The PDK used here is ASAP7 with modified .lib files: the timing, capacitance and power values were changed, while the .lef, .gds and wire RC files are unchanged. All results below are for the modified .lib, and differ from what the original PDK gives.

**src/rtl/scan_mux_reg_if.sv**
```systemverilog
// Channel bus for scan_mux_reg: packed channel data and select controls in,
// registered selected channel and status out.
interface scan_mux_reg_if #(
    parameter int W = 4,
    parameter int N = 4
) ();
    localparam int SELW = $clog2(N);

    logic [N*W-1:0]  din;
    logic            mode;
    logic [SELW-1:0] sel_in;
    logic            hold;
    logic [W-1:0]    y;
    logic [SELW-1:0] ch_out;
    logic            valid;
    logic            wrap;

    modport master (
        output din, mode, sel_in, hold,
        input  y, ch_out, valid, wrap
    );

    modport slave (
        input  din, mode, sel_in, hold,
        output y, ch_out, valid, wrap
    );
endinterface

```
**src/rtl/scan_mux_reg.sv**
```systemverilog
// Registered N-channel, W-bit multiplexer with manual select and auto-scan
// (DWELL cycles per channel), hold freeze and end-of-scan wrap pulse.
module scan_mux_reg #(
    parameter int W     = 4,
    parameter int N     = 4,
    parameter int DWELL = 4
) (
    input  logic          clk,
    input  logic          rst,
    scan_mux_reg_if.slave bus
);
    localparam int SELW = $clog2(N);
    localparam int CW   = (DWELL > 1) ? $clog2(DWELL) : 1;

    localparam logic [SELW:0]   N_EXT  = (SELW+1)'(N);
    localparam logic [SELW-1:0] P_LAST = SELW'(N - 1);
    localparam logic [CW-1:0]   C_LAST = CW'(DWELL - 1);

    logic [W-1:0]    chan [N];
    logic [W-1:0]    y_q;
    logic [SELW-1:0] ch_q;
    logic            valid_q;
    logic            wrap_q;
    logic [SELW-1:0] p;
    logic [CW-1:0]   cnt;

    for (genvar k = 0; k < N; k++) begin : g_chan
        assign chan[k] = bus.din[k*W +: W];
    end

    always_ff @(posedge clk) begin
        if (rst) begin
            y_q     <= '0;
            ch_q    <= '0;
            valid_q <= 1'b0;
            wrap_q  <= 1'b0;
            p       <= '0;
            cnt     <= '0;
        end else if (bus.hold) begin
            wrap_q <= 1'b0;
        end else if (!bus.mode) begin
            // Manual mode parks the scan so re-entry always starts at channel 0
            ch_q   <= bus.sel_in;
            p      <= '0;
            cnt    <= '0;
            wrap_q <= 1'b0;
            if ({1'b0, bus.sel_in} < N_EXT) begin
                y_q     <= chan[bus.sel_in];
                valid_q <= 1'b1;
            end else begin
                y_q     <= '0;
                valid_q <= 1'b0;
            end
        end else begin
            y_q     <= chan[p];
            ch_q    <= p;
            valid_q <= 1'b1;
            if (cnt == C_LAST) begin
                cnt    <= '0;
                p      <= (p == P_LAST) ? '0 : p + SELW'(1);
                wrap_q <= (p == P_LAST);
            end else begin
                cnt    <= cnt + CW'(1);
                wrap_q <= 1'b0;
            end
        end
    end

    assign bus.y      = y_q;
    assign bus.ch_out = ch_q;
    assign bus.valid  = valid_q;
    assign bus.wrap   = wrap_q;
endmodule

```
**src/flat_wrapper.sv**
```systemverilog
// flat-port wrapper written by rule: the top's interface ports become plain ports
module scan_mux_reg_flat 
#(
    parameter int W     = 4,
    parameter int N     = 4,
    parameter int DWELL = 4
)
  (clk, rst, bus_din, bus_mode, bus_sel_in, bus_hold, bus_y, bus_ch_out, bus_valid, bus_wrap);
  scan_mux_reg_if #(.W(W), .N(N)) bus_i ();
  input  logic clk;
  input  logic rst;
  input wire logic [$bits(bus_i.din)-1:0] bus_din;
  input wire logic [$bits(bus_i.mode)-1:0] bus_mode;
  input wire logic [$bits(bus_i.sel_in)-1:0] bus_sel_in;
  input wire logic [$bits(bus_i.hold)-1:0] bus_hold;
  output wire logic [$bits(bus_i.y)-1:0] bus_y;
  output wire logic [$bits(bus_i.ch_out)-1:0] bus_ch_out;
  output wire logic [$bits(bus_i.valid)-1:0] bus_valid;
  output wire logic [$bits(bus_i.wrap)-1:0] bus_wrap;
  assign bus_i.din = bus_din;
  assign bus_i.mode = bus_mode;
  assign bus_i.sel_in = bus_sel_in;
  assign bus_i.hold = bus_hold;
  assign bus_y = bus_i.y;
  assign bus_ch_out = bus_i.ch_out;
  assign bus_valid = bus_i.valid;
  assign bus_wrap = bus_i.wrap;
  scan_mux_reg #(.W(W), .N(N), .DWELL(DWELL)) u_core (.clk(clk), .rst(rst), .bus(bus_i));
endmodule
```
**config.mk**
```make
export PLATFORM = asap7
export DESIGN_NAME = scan_mux_reg_flat
export DESIGN_NICKNAME = d
export VERILOG_FILES = /design/src/rtl/scan_mux_reg_if.sv /design/src/rtl/scan_mux_reg.sv /design/src/flat_wrapper.sv
export SDC_FILE = /design/constraint.sdc
export NUM_CORES = 1
export LEC_CHECK = 0
export BUFFER_PORTS_ARGS = -buffer_cell BUFx4_ASAP7_75t_R
export CAP_MARGIN = 20
export CORE_MARGIN = 1
export CORE_UTILIZATION = 53
export CORNER = TC
export CTS_CLUSTER_DIAMETER = 50
export DETAILED_ROUTE_END_ITERATION = 16
export PLACE_DENSITY = 0.85
export SLEW_MARGIN = 40
export SYNTH_ARGS = -nofsm -noshare
export SYNTH_HDL_FRONTEND = slang
export SYNTH_SLANG_ARGS = --single-unit
export TC_NLDM_LIB_FILES = /design/modified/asap7sc7p5t_AO_RVT_TT_nldm_211120.lib /design/modified/asap7sc7p5t_INVBUF_RVT_TT_nldm_220122.lib /design/modified/asap7sc7p5t_OA_RVT_TT_nldm_211120.lib /design/modified/asap7sc7p5t_SIMPLE_RVT_TT_nldm_211120.lib /design/modified/asap7sc7p5t_SEQ_RVT_TT_nldm_220123.lib
```
**constraint.sdc**
```tcl
# times in ps, capacitances in fF
create_clock -name clk -period 410 [get_ports clk]
set_input_delay 61.5 -clock clk [delete_from_list [all_inputs] [get_ports clk]]
set_output_delay 61.5 -clock clk [all_outputs]
set_load 1 [all_outputs]
```
**asap7_excerpts/config.mk**
```make
# From asap7/config.mk (excerpt)
# The design's config.mk overrides what is set with ?=.
export DONT_USE_CELLS          = *x1p*_ASAP7* *xp*_ASAP7*
export DONT_USE_CELLS          += SDF* ICG*
export PLACE_DENSITY ?= 0.60
export MIN_ROUTING_LAYER       ?= M2
export MIN_CLK_ROUTING_LAYER   ?= M4
export MAX_ROUTING_LAYER       ?= M7
```
**asap7_excerpts/tech.lef**
```lef
# From asap7/lef/asap7_tech_1x_201209.lef (excerpt)
LAYER M2
  TYPE ROUTING ;
  DIRECTION HORIZONTAL ;
  WIDTH 0.018 ;
  PITCH 0.045 0.036 ;
END M2
LAYER M3
  TYPE ROUTING ;
  DIRECTION VERTICAL ;
  PITCH 0.036 ;
  WIDTH 0.018 ;
END M3
LAYER M4
  TYPE ROUTING ;
  DIRECTION HORIZONTAL ;
  PITCH 0.048 ;
  WIDTH 0.024 ;
END M4
LAYER M5
  TYPE ROUTING ;
  DIRECTION VERTICAL ;
  PITCH 0.048 ;
  WIDTH 0.024 ;
END M5
LAYER M6
  TYPE ROUTING ;
  DIRECTION HORIZONTAL ;
  PITCH 0.064 ;
  WIDTH 0.032 ;
END M6
LAYER M7
  TYPE ROUTING ;
  DIRECTION VERTICAL ;
  PITCH 0.064 ;
  WIDTH 0.032 ;
  TYPE ROUTING ;
  DIRECTION VERTICAL ;
END M7
# From asap7/lef/asap7sc7p5t_28_R_1x_220121a.lef (excerpt)
SITE asap7sc7p5t
  CLASS CORE ;
  SIZE 0.054 BY 0.270 ;
END asap7sc7p5t
```
**asap7_excerpts/setRC.tcl**
```tcl
# From asap7/setRC.tcl (excerpt)
# Resistance in kohm and capacitance in fF, per um of wire. Final timing uses extracted values instead.
set_layer_rc -layer M2 -resistance 4.62311E-02 -capacitance 1.84542E-01
set_layer_rc -layer M3 -resistance 3.63251E-02 -capacitance 1.53955E-01
set_layer_rc -layer M4 -resistance 2.03083E-02 -capacitance 1.89434E-01
set_layer_rc -layer M5 -resistance 1.93005E-02 -capacitance 1.71593E-01
set_layer_rc -layer M6 -resistance 1.18619E-02 -capacitance 1.76146E-01
set_layer_rc -layer M7 -resistance 1.25311E-02 -capacitance 1.47030E-01
set_wire_rc -signal -resistance 3.23151E-02 -capacitance 1.73323E-01
set_wire_rc -clock -resistance 5.13971E-02 -capacitance 1.44549E-01
```
**asap7_excerpts/modified/cells.lib**
```liberty
/* Modified .lib (not the original ASAP7 values) */
/* Excerpt of the modified library that the flow read. It holds, for a selection of cell families,
   the type with the most total area after synthesis (run 1). It also covers part of the worst setup
   path after layout (run 1). Some of that path's arcs have their delay table, with only the index
   points near the path's slews and loads. Where several tables fit an arc's edges, the slowest sets
   its delay; tables that set no delay on this path are left out. Further tables are examples, with
   their first few index points only. All files have the units and conditions of the first. Other
   cells, attributes and tables are omitted. */
/* /design/modified/asap7sc7p5t_AO_RVT_TT_nldm_211120.lib (modified) */
library (asap7sc7p5t_AO_RVT_TT_nldm_211120) {
  delay_model : table_lookup;
  capacitive_load_unit (1,ff);
  leakage_power_unit : "1pW";
  time_unit : "1ps";
  voltage_unit : "1V";
  nom_voltage : 0.7;
  lu_table_template (delay_template_7x7_x1) {
    variable_1 : input_net_transition;
    variable_2 : total_output_net_capacitance;
  }
  power_lut_template (power_template_7x7_x1) {
    variable_1 : input_transition_time;
    variable_2 : total_output_net_capacitance;
  }
  cell (AO211x2_ASAP7_75t_R) {
    area : 0.23328;
    pin (Y) {
      direction : output;
      function : "(A1 * A2) + (B) + (C)";
      timing () {
        related_pin : "A1";
        timing_sense : positive_unate;
        timing_type : combinational;
        cell_rise (delay_template_7x7_x1) {
          index_1 ("20, 40, 80");
          index_2 ("1.44, 2.88");
          values ( \
            "27.4593, 30.856", \
            "33.0837, 36.4514", \
            "41.6539, 45.1087" \
          );
        }
      }
    }
    pin (A1) {
      direction : input;
      capacitance : 0.958931;
    }
    pin (A2) {
      direction : input;
      capacitance : 0.903533;
    }
    pin (B) {
      direction : input;
      capacitance : 0.869342;
    }
    pin (C) {
      direction : input;
      capacitance : 0.911461;
    }
  }
  cell (AO21x1_ASAP7_75t_R) {
    area : 0.08748;
    leakage_power () {
      value : 275.426;
    }
    pin (Y) {
      direction : output;
      function : "(A1 * A2) + (B)";
      internal_power () {
        related_pin : "B";
        when : "(!A1 * !A2)";
        rise_power (power_template_7x7_x1) {
          index_1 ("5, 10, 20");
          index_2 ("0.72, 1.44");
          values ( \
            "0.155651, 0.161894", \
            "0.149244, 0.155135", \
            "0.142967, 0.147932" \
          );
        }
      }
    }
    pin (A1) {
      direction : input;
      capacitance : 0.589387;
    }
    pin (A2) {
      direction : input;
      capacitance : 0.604221;
    }
    pin (B) {
      direction : input;
      capacitance : 0.604981;
    }
  }
}
/* /design/modified/asap7sc7p5t_INVBUF_RVT_TT_nldm_220122.lib (modified) */
library (asap7sc7p5t_INVBUF_RVT_TT_nldm_211120) {
  lu_table_template (delay_template_7x7_x1) {
    variable_1 : input_net_transition;
    variable_2 : total_output_net_capacitance;
  }
  cell (BUFx2_ASAP7_75t_R) {
    area : 0.0729;
    leakage_power () {
      value : 222.374;
    }
    pin (Y) {
      direction : output;
      function : "A";
    }
    pin (A) {
      direction : input;
      capacitance : 0.416738;
    }
  }
  cell (BUFx3_ASAP7_75t_R) {
    area : 0.08748;
    pin (Y) {
      direction : output;
      function : "A";
      timing () {
        related_pin : "A";
        timing_sense : positive_unate;
        timing_type : combinational;
        cell_fall (delay_template_7x7_x1) {
          index_1 ("20, 40, 80");
          index_2 ("5.76, 11.52, 23.04");
          values ( \
            "26.5742, 32.7523, 44.8037", \
            "32.697, 39.0595, 50.9973", \
            "41.2234, 47.8036, 59.8586" \
          );
        }
      }
    }
    pin (A) {
      direction : input;
      capacitance : 0.49108;
    }
  }
  cell (INVx1_ASAP7_75t_R) {
    area : 0.04374;
    leakage_power () {
      value : 115.107;
    }
    pin (Y) {
      direction : output;
      function : "!A";
      timing () {
        related_pin : "A";
        timing_sense : negative_unate;
        timing_type : combinational;
        cell_rise (delay_template_7x7_x1) {
          index_1 ("10, 20, 40");
          index_2 ("1.44, 2.88");
          values ( \
            "15.9138, 23.7187", \
            "20.918, 28.9955", \
            "28.3571, 38.6835" \
          );
        }
      }
    }
    pin (A) {
      direction : input;
      capacitance : 0.694319;
    }
  }
}
/* /design/modified/asap7sc7p5t_OA_RVT_TT_nldm_211120.lib (modified) */
library (asap7sc7p5t_OA_RVT_TT_nldm_211120) {
  lu_table_template (delay_template_7x7_x1) {
    variable_1 : input_net_transition;
    variable_2 : total_output_net_capacitance;
  }
  power_lut_template (power_template_7x7_x1) {
    variable_1 : input_transition_time;
    variable_2 : total_output_net_capacitance;
  }
  cell (OA211x2_ASAP7_75t_R) {
    area : 0.11664;
    leakage_power () {
      value : 272.527;
    }
    pin (Y) {
      direction : output;
      function : "(A1 * B * C) + (A2 * B * C)";
      timing () {
        related_pin : "B";
        timing_sense : positive_unate;
        timing_type : combinational;
        when : "(A1 * !A2 * C)";
        cell_rise (delay_template_7x7_x1) {
          index_1 ("5, 10");
          index_2 ("1.44, 2.88");
          values ( \
            "36.8281, 42.5085", \
            "38.5787, 44.2532" \
          );
        }
      }
      internal_power () {
        related_pin : "C";
        when : "(!A1 * A2 * B)";
        rise_power (power_template_7x7_x1) {
          index_1 ("5, 10, 20");
          index_2 ("1.44, 2.88, 5.76");
          values ( \
            "0.301044, 0.310933, 0.323567", \
            "0.297891, 0.308002, 0.321504", \
            "0.295645, 0.304981, 0.317671" \
          );
        }
      }
    }
    pin (A1) {
      direction : input;
      capacitance : 0.541782;
    }
    pin (A2) {
      direction : input;
      capacitance : 0.573768;
    }
    pin (B) {
      direction : input;
      capacitance : 0.437131;
    }
    pin (C) {
      direction : input;
      capacitance : 0.448944;
    }
  }
  cell (OA31x2_ASAP7_75t_R) {
    area : 0.2187;
    pin (Y) {
      direction : output;
      function : "(A1 * B1) + (A2 * B1) + (A3 * B1)";
      timing () {
        related_pin : "A1";
        timing_sense : positive_unate;
        timing_type : combinational;
        cell_rise (delay_template_7x7_x1) {
          index_1 ("5, 10, 20");
          index_2 ("1.44, 2.88");
          values ( \
            "37.9687, 43.4685", \
            "39.9262, 45.4155", \
            "44.1293, 49.6248" \
          );
        }
      }
    }
    pin (A1) {
      direction : input;
      capacitance : 0.978749;
    }
    pin (A2) {
      direction : input;
      capacitance : 0.983812;
    }
    pin (A3) {
      direction : input;
      capacitance : 1.18064;
    }
    pin (B1) {
      direction : input;
      capacitance : 0.556998;
    }
  }
}
/* /design/modified/asap7sc7p5t_SIMPLE_RVT_TT_nldm_211120.lib (modified) */
library (asap7sc7p5t_SIMPLE_RVT_TT_nldm_211120) {
  lu_table_template (delay_template_7x7_x1) {
    variable_1 : input_net_transition;
    variable_2 : total_output_net_capacitance;
  }
  cell (AND2x2_ASAP7_75t_R) {
    area : 0.08748;
    leakage_power () {
      value : 221.683;
    }
    pin (Y) {
      direction : output;
      function : "(A * B)";
      timing () {
        related_pin : "A";
        timing_sense : positive_unate;
        timing_type : combinational;
        cell_rise (delay_template_7x7_x1) {
          index_1 ("5, 10");
          index_2 ("1.44, 2.88");
          values ( \
            "26.6854, 31.6061", \
            "28.3488, 33.2547" \
          );
        }
      }
    }
    pin (A) {
      direction : input;
      capacitance : 0.372161;
    }
    pin (B) {
      direction : input;
      capacitance : 0.405268;
    }
  }
  cell (NAND2x1_ASAP7_75t_R) {
    area : 0.08748;
    leakage_power () {
      value : 138.678;
    }
    pin (Y) {
      direction : output;
      function : "(!A) + (!B)";
      timing () {
        related_pin : "A";
        timing_sense : negative_unate;
        timing_type : combinational;
        cell_rise (delay_template_7x7_x1) {
          index_1 ("5, 10");
          index_2 ("0.72, 1.44, 2.88");
          values ( \
            "7.99037, 10.2728, 14.7246", \
            "9.31123, 11.6686, 16.1055" \
          );
        }
      }
    }
    pin (A) {
      direction : input;
      capacitance : 0.772343;
    }
    pin (B) {
      direction : input;
      capacitance : 0.772458;
    }
  }
  cell (NOR2x1_ASAP7_75t_R) {
    area : 0.08748;
    leakage_power () {
      value : 179.718;
    }
    pin (Y) {
      direction : output;
      function : "(!A * !B)";
      timing () {
        related_pin : "A";
        timing_sense : negative_unate;
        timing_type : combinational;
        cell_rise (delay_template_7x7_x1) {
          index_1 ("5, 10");
          index_2 ("0.72, 1.44, 2.88");
          values ( \
            "7.88173, 10.2644, 14.9582", \
            "9.15863, 11.5601, 16.2783" \
          );
        }
      }
    }
    pin (A) {
      direction : input;
      capacitance : 0.851156;
    }
    pin (B) {
      direction : input;
      capacitance : 0.864603;
    }
  }
  cell (OR4x1_ASAP7_75t_R) {
    area : 0.10206;
    leakage_power () {
      value : 194.531;
    }
    pin (Y) {
      direction : output;
      function : "(A) + (B) + (C) + (D)";
      timing () {
        related_pin : "A";
        timing_sense : positive_unate;
        timing_type : combinational;
        cell_rise (delay_template_7x7_x1) {
          index_1 ("5, 10, 20");
          index_2 ("0.72, 1.44, 2.88");
          values ( \
            "12.6867, 15.5685, 21.0421", \
            "14.2799, 17.148, 22.6267", \
            "17.0199, 19.8897, 25.3756" \
          );
        }
      }
    }
    pin (A) {
      direction : input;
      capacitance : 0.596175;
    }
    pin (B) {
      direction : input;
      capacitance : 0.551855;
    }
    pin (C) {
      direction : input;
      capacitance : 0.547777;
    }
    pin (D) {
      direction : input;
      capacitance : 0.567232;
    }
  }
}
/* /design/modified/asap7sc7p5t_SEQ_RVT_TT_nldm_220123.lib (modified) */
library (asap7sc7p5t_SEQ_RVT_TT_nldm_220123) {
  lu_table_template (delay_template_7x7) {
    variable_1 : input_net_transition;
    variable_2 : total_output_net_capacitance;
  }
  power_lut_template (passive_power_template_7x1) {
    variable_1 : input_transition_time;
  }
  cell (DFFHQNx1_ASAP7_75t_R) {
    area : 0.2916;
    leakage_power () {
      value : 418.121;
    }
    pin (QN) {
      direction : output;
      function : "IQN";
      timing () {
        related_pin : "CLK";
        timing_sense : non_unate;
        timing_type : rising_edge;
        cell_fall (delay_template_7x7) {
          index_1 ("20, 40, 80");
          index_2 ("1.44, 2.88, 5.76");
          values ( \
            "63.9853, 73.5474, 87.8417", \
            "70.4592, 80.0194, 94.3161", \
            "79.3562, 88.9217, 103.227" \
          );
        }
      }
    }
    pin (CLK) {
      direction : input;
      capacitance : 0.389284;
      internal_power () {
        when : "(!D * !QN)";
        fall_power (passive_power_template_7x1) {
          index_1 ("5, 10");
          values ( \
            "0.602529, 0.598925" \
          );
        }
      }
    }
    pin (D) {
      direction : input;
      capacitance : 0.458234;
    }
    ff (IQN,IQNN) {
      clocked_on : "CLK";
      next_state : "!D";
    }
  }
}
```
Results with the modified .lib:
==> The excerpt's cells in the synthesized netlist (run 1) <==
{ "synth_cell_usage": {"columns": ["cell_type", "count", "total_area_um2"], "rows": [
  ["DFFHQNx1", 12, 3.499],
  ["AO21x1", 21, 1.837],
  ["OA211x2", 10, 1.166],
  ["NAND2x1", 10, 0.875],
  ["INVx1", 19, 0.831],
  ["NOR2x1", 8, 0.700],
  ["BUFx2", 8, 0.583],
  ["AND2x2", 4, 0.350],
  ["AO211x2", 1, 0.233],
  ["OA31x2", 1, 0.219],
  ["OR4x1", 2, 0.204],
  ["BUFx3", 1, 0.087],
  ["types not in the excerpt (13)", 22, 2.916],
  ["all cells", 119, 13.501]
]} }

==> Worst setup path after layout (run 1), arc by arc <==
Extracted parasitics: loads include the wires, and delays are computed at the effective capacitance, not at the whole load.
{ "layout_path_start": {"path_kind": "register -> register", "launch_clock_arrival_ps": 37.6} }
{ "layout_path_arcs": {"columns": ["cell_type", "arc", "edge_in_out", "wire_delay_in_ps", "input_slew_ps", "load_fF", "cell_delay_ps", "t_out_ps"], "rows": [
  ["DFFHQNx1", "CLK -> QN", "rise -> fall", 0.0, 20.2, 2.59, 71.6, 109.2],
  ["BUFx3", "A -> Y", "fall -> fall", 0.3, 38.5, 10.61, 37.1, 146.6],
  ["INVx1", "A -> Y", "fall -> rise", 0.5, 28.9, 2.32, 29.7, 176.8],
  ["AO211x2", "A1 -> Y", "rise -> rise", 0.1, 37.4, 0.60, 30.4, 207.3],
  ["OA211x2", "B -> Y", "rise -> rise", 0.1, 8.5, 1.05, 36.5, 243.9],
  ["OA31x2", "A1 -> Y", "rise -> rise", 0.1, 18.8, 0.57, 40.3, 284.3]
]} }
{ "layout_capture": {"arrival_ps": 284.3, "required_ps": 434.4, "setup_slack_ps": 150.0} }

Results with the modified .lib:
==> results of run 1 <==
-- per-layer routing --
layer / track usage, % / routed length (µm)
M2: 14.8 / 91
M6: 0 / 0
M4: 2.75 / 29
M3: 12.1 / 117
M5: 4.01 / 16
M7: 0 / 0
-- sequential cells by signal, summed over array words and instances, names as in the netlist --
signal,flops
u_core.cnt,2
u_core.bus.wrap,1
u_core.bus.ch_out,2
u_core.bus.y,4
u_core.p,2
u_core.bus.valid,1
-- power by group through the flow --
stage,registers (µW),logic [µW],clock network [µW]
6_report,39.7,31.7,28.4
5_1_grt,39.8,32.8,29.9
4_1_cts,39.8,31.8,28.6
3_3_place_gp,41.0,31.4,0
2_1_floorplan,40.4,21.5,0
3_5_place_dp,41.1,31.7,0
-- per-stage QoR --
stage / utilization, % / power [µW]
finish: 69.8 / 99.9
global route: 69.8 / 102
CTS: 69.8 / 100
detailed placement: 68.4 / 72.8
global placement: 68.4 / 72.4
floorplan: - / 61.9
-- cell families (layout without fill, tap and decap cells) --
| kind of cell | Yosys count | in the layout |
|---|---|---|
| buf+inv | 33 | 56 |
| simple gates | 29 | 29 |
| compound gates | 45 | 45 |
| flops | 12 | 12 |
-- synth_stat cells --
cell type	number	area [µm²]
OR3x1	2	0.175
INVx1	19	0.831
AOI21x1	2	0.233
BUFx3	1	0.0875
AND2x4	1	0.146
OA31x2	1	0.219
INVx8	1	0.146
AOI211x1	2	0.350
BUFx12f	1	0.262
AO32x1	1	0.117
AND3x1	2	0.175
INVx2	2	0.117
OA211x2	10	1.17
OR4x1	2	0.204
OAI21x1	2	0.233
AND2x2	4	0.350
AO21x1	21	1.84
OA21x2	2	0.204
BUFx2	8	0.583
BUFx6f	1	0.146
AOI221x1	3	0.612
DFFHQNx1	12	3.50
AO211x2	1	0.233
NOR2x1	8	0.700
NAND2x1	10	0.875
-- worst max-delay path: stages (launching register included) --
cell and delay [ps]:
DFFHQNx1 72, BUFx3 37, INVx1 30, AO211x2 30, OA211x2 37, OA31x2 40
-- worst paths after layout --
path                                            from                    to  slack [ps]  depth (start not counted)
worst min-delay path                             rst           u_core.p[0]          41                          2
worst min register to register  u_core.bus.ch_out[0]  u_core.bus.ch_out[0]          64                          1
worst max register to register           u_core.p[0]       u_core.bus.y[2]         150                          5
worst max-delay path                     u_core.p[0]       u_core.bus.y[2]         150                          5
-- cell type report --
class / count / area [µm²] / area share (%)
Clock buffer: 4 / 0.335 / 1.99
Inverter: 22 / 1.09 / 6.49
Multi-Input combinational cell: 74 / 7.83 / 46.5
Sequential cell: 12 / 3.50 / 20.8
Tap cell: 36 / 1.05 / 6.23
Timing Repair Buffer: 30 / 3.05 / 18.1
==> qor.yml, run 1 <==
sta:
  post-route-min-period_ps: 260
  slew_headroom_pct: 76.9
  hold_viol: 0
  finalSetupViolCount: 0
  skew_ps: 2.27
  finalCritPeriodShare_pct: 63.4
  tightestPinTransition_ps: 74.0
  timing.hold.ws_ps: 40.8
  finalMaxSlewViolations: 0
  grt_setup_unrepaired: "false"
  setup_ws_ps: 150
  setup-tns-final_ps: 0
  max_freq_mhz: 3850
placement:
  gp_congestion: 0.458
  dp_slack_ps: 148
  place_hpwl_um: 216
  placed_area_um2: 16.5
  dp_cells: 174
  port_buffers: 29
worst_hold_path:
  min_path_type: "in2reg"
floorplan:
  row_count: 18
  start_util_pct: 55.9
  core_um2: 24.1
  io_pins: 30
  die_area_um2: 49.7
  fp.dieH_um: 7.05
  die_w_um: 7.05
cells_and_area:
  final_layout_size_suffix_gt1_share_pct: 39.4
  area_delta_synth_final_pct: 24.8
  final_cell_mix: "BUFx4 (29), AO21x1 (21), INVx1 (19)"
  final_area_um2: 16.9
  fillers: 144
  layout.nets: 165
  final_common_cell: "BUFx4"
  num_antenna_cells: 0
  final_cell_count_no_fill: 178
global_route:
  overflow: 0
  grt_first_pass_wirelength_um: 438
  grt_pass1_vias: 1058
  grt_max_degree: 16
  grt_usage_pct: 6.80
logic_synthesis:
  avgSynthCellArea_um2: 0.113
  syn-cell-area_um2: 13.5
  ys_warn_count: 1
  ys_seq_elements: 12
  syn_nets: 141
  synth_comb_area_leader: "compound AO/OA/AOI/OAI gates"
  ys_seq_area_share_pct: 25.9
  synth_compound_area_share_pct: 38.6
  synthXorXnorAreaFrac_pct: 0
  yosys.area_share.adder_pct: 0
  ys_types: 25
  synthCells: 119
  synth_simple_gate_area_share_pct: 19.4
power_and_ir_drop:
  clockPowerShare_pct: 28.5
  comb_power_share_pct: 31.7
  max-vdd-ir-drop_mv: 3.08
  power_density_nw_per_um2: 5930
  switchingPower_uw: 22.2
  swShare_pct: 22.3
  seqPwrFrac_pct: 39.8
  intPower_uw: 77.6
  cellLeakagePower_uw: 0.0257
clocking:
  clock_latency_ps: 38
  cts_tree: "done"
  cts_buffers: 3
  cts.htree.levels: 1
  cts_buffer_depth: 2
  path_clk_slew_ps: 20
  post_cts.repair.setup_buffers: 0
  root_buffer: "BUFx2"
  cts-resized-gates: 0
  cts.sink_count: 12
  postCtsHoldBufs: 0
status:
  status: "finished, final reports clean"
detailed_routing:
  vias_per_cell: 6.07
  wl_per_cell_um: 1.43
  drcViolationCount: 0
  wl_um: 255
  drt-initial-drc-count: 6
  vias: 1080
  ant_nets: 0
  dr.pass1.iters: 2
critical_path:
  end_kind: "register"
  cp-start-kind: "register"
  cp.required_ps: 434
  cp_max_fo: 15
  crit_type: "reg2reg"
  arrival_ps: 284
run:
  drv_cap: 0
Note: power is estimated with default switching activity, not from simulation.
==> run 2: changes to the inputs <==
Settings changed: ABC_AREA set to 1, PLACE_DENSITY 0.85 to 0.84.
Clock period 410 ps to 270 ps, I/O delays scaled along.
Results with the modified .lib:
==> run 2 against run 1 <==
Global-route usage down 0.067 points; critical path type unchanged; area after synthesis up 20%; clock skew up 0.79 ps; power up 43%; worst setup slack worse by 86 ps; combinational power up 61%; fmax up 26%.
==> qor.yml, run 2 <==
floorplan:
  core_um2: 29.5  # +22%
  row_count: 20  # +2
  io_pins: 30  # unchanged
  die_w_um: 7.53  # +6.9%
  fp.dieH_um: 7.53  # +6.9%
  die_area_um2: 56.7  # +14%
  start_util_pct: 55.1  # -0.82 points
detailed_routing:
  drcViolationCount: 0  # unchanged
  ant_nets: 0  # unchanged
  vias_per_cell: 5.52  # -9.1%
  wl_m2_um: 110  # +21%
  drt-initial-drc-count: 12  # +6
  m4_length_um: 25  # -14%
  dr.pass1.iters: 2  # unchanged
  wl_um: 287  # +13%
  wl_m3_um: 142  # +21%
  vias: 1197  # +11%
  wl_per_cell_um: 1.32  # -7.7%
critical_path:
  cpPeakStageDelay_ps: 96  # +24 ps
  crit_family: "flip-flops"
  cp-start-kind: "register"
  path_buf_inv: 1  # -1
  cp_max_fo: 13  # -2
  crit_chain: "INVx8 > OR2x2 > NAND2x1 > NAND2x1 > NAND2x1 > AOI21x1"
  rr_worst_depth: 6  # +1
  arrival_ps: 230  # -54 ps
  crit_top_cell: "NAND2x1"
  crit_type: "reg2reg"
  worst_r2r_endpoint: "u_core.bus.y[1]"
  end_kind: "register"
  path_depth: 6  # +1
  cp.required_ps: 294  # -140 ps
  rrSetupSlack_ps: 64  # -86 ps
  cp-startpoint: "u_core.p[0]"
  r2r-start: "u_core.p[0]"
  crit_end: "u_core.bus.y[1]"
  worst_path_max_delay_cell: "DFFHQNx1"
run:
  drv_cap: 0  # unchanged
clocking:
  cts_tree: "done"
  clock_latency_ps: 37  # about the same
  post_cts.repair.setup_buffers: 0  # unchanged
  path_clk_slew_ps: 19  # about the same
  cts.htree.levels: 1  # unchanged
  root_buffer: "BUFx2"
  cts.sink_count: 12  # unchanged
  cts-resized-gates: 0  # unchanged
  postCtsHoldBufs: 0  # unchanged
  cts_buffer_depth: 2  # unchanged
  cts_buffers: 3  # unchanged
logic_synthesis:
  synthCells: 151  # +27%
  synth_top_area_cell: "NAND2x1"
  avgSynthCellArea_um2: 0.107  # -5.3%
  ys_types: 23  # -8.0%
  synth.area.top_cells: "NAND2x1 (27%), DFFHQNx1 (22%), AOI21x1 (13%), NOR2x1 (11%), INVx1 (5.7%)"
  syn-cell-area_um2: 16.2  # +20%
  synth_top_area_share_pct: 27.0  # +1.0 points
  yosysMostFrequentCell: "NAND2x1"
  ys_seq_area_share_pct: 21.6  # -4.4 points
  ys_seq_elements: 12  # unchanged
  synthTopCellsByCount: "NAND2x1 (50), INVx1 (21), NOR2x1 (21), AOI21x1 (18), DFFHQNx1 (12)"
  ys_warn_count: 1  # unchanged
  async_flop_share_pct: 0  # unchanged
  syn_nets: 173  # +23%
  ys.flop_type: "DFFHQNx1"
cells_and_area:
  final_common_cell: "NAND2x1"
  final_cell_count_no_fill: 217  # +22%
  area_delta_synth_final_pct: 20.6
  layout.nets: 201  # +22%
  final_layout_size_suffix_gt1_share_pct: 25.4  # -14 points
  largest_reg_flops: 4  # unchanged
  num_antenna_cells: 0  # unchanged
  finish.utilization_pct: 66.4  # -3.4 points
  final_area_um2: 19.6  # +16%
  final_cell_mix: "NAND2x1 (50), BUFx4 (29), INVx1 (21), NOR2x1 (21), AOI21x1 (18)"
placement:
  port_buffers: 29  # unchanged
  place_hpwl_um: 237  # +10%
  gp_congestion: 0.495  # +8.0%
  placed_area_um2: 19.3  # +17%
  dp_cells: 214  # +23%
worst_hold_path:
  min_path_type: "in2reg"
  worstHoldStart: "rst"
power_and_ir_drop:
  power_uw: 143  # +43%
  max-vdd-ir-drop_mv: 5.81  # +89%
  power_density_nw_per_um2: 7300  # +23%
  cellLeakagePower_uw: 0.0294  # +15%
global_route:
  grt_max_degree: 17  # +1
  grt_usage_pct: 6.73  # -0.067 points
  overflow: 0  # unchanged
  grt_first_pass_wirelength_um: 498  # +14%
  grt_pass1_vias: 1195  # +13%
sta:
  max_freq_mhz: 4850  # +26%
  finalCritPeriodShare_pct: 76.4  # +13 points
  slew_headroom_pct: 70.1  # -6.8 points
  grt_setup_unrepaired: "false"
  setup-tns-final_ps: 0  # unchanged
  skew_ps: 3.05  # +0.785 ps
  finalMaxSlewViolations: 0  # unchanged
  post-route-min-period_ps: 206  # -53.8 ps
  hold_viol: 0  # unchanged
  tightestPinTransition_ps: 95.7  # +21.7 ps
  finalSetupViolCount: 0  # unchanged
status:
  status: "finished, final reports clean"
[run 2: worst min path at each step]
stage / to / cells past startpoint
final: u_core.bus.y[0] / 2
after global routing: u_core.bus.y[0] / 2
after CTS: u_core.bus.y[1] / 2
after detailed placement: u_core.cnt[1] / 1
after global placement: u_core.cnt[1] / 1
after floorplan: u_core.p[0] / 2
[run 2: final cells by class]
class                   instances  area, µm²
inverters                      24       1.18
repair buffers                 31       3.13
fillers                       175       9.89
multi-input cells             107       10.4
clock buffers                   3      0.219
flip-flops and latches         12       3.50
well taps                      40       1.17
[run 2: cell families after synthesis]
group | after synthesis | synth area share, %
AOI/OAI and AO/OA | 26 | 18.5
buffers and inverters | 32 | 14.6
DFF | 12 | 21.6
and+or+nand+nor | 81 | 45.4
[run 2: through the flow]
stage | hold slack (ps) | worst slack, ps
after detailed placement | 63.7 | 58.1
after global placement | 62.5 | 63.3
after global routing | 22.2 | 56.0
final | 24.0 | 63.9
after floorplan | 45.8 | 86.8
after CTS | 23.5 | 62.7
[run 2: per-layer routing]
metal,GRT usage [%],part of all wire [%],vias up
M7,0,0,-
M4,2.80,8.7,15
M5,2.13,2.8,0
M1,-,-,505
M6,0,0,0
M3,13.9,49,70
M2,14.0,38,607
[run 2: power breakdown]
group	internal, µW	leakage [µW]	switching (µW)	total [µW]
Clock	17.3	0.000334	14.3	31.6
Sequential	58.5	0.00488	1.76	60.2
Combinational	30.6	0.0242	20.5	51.1
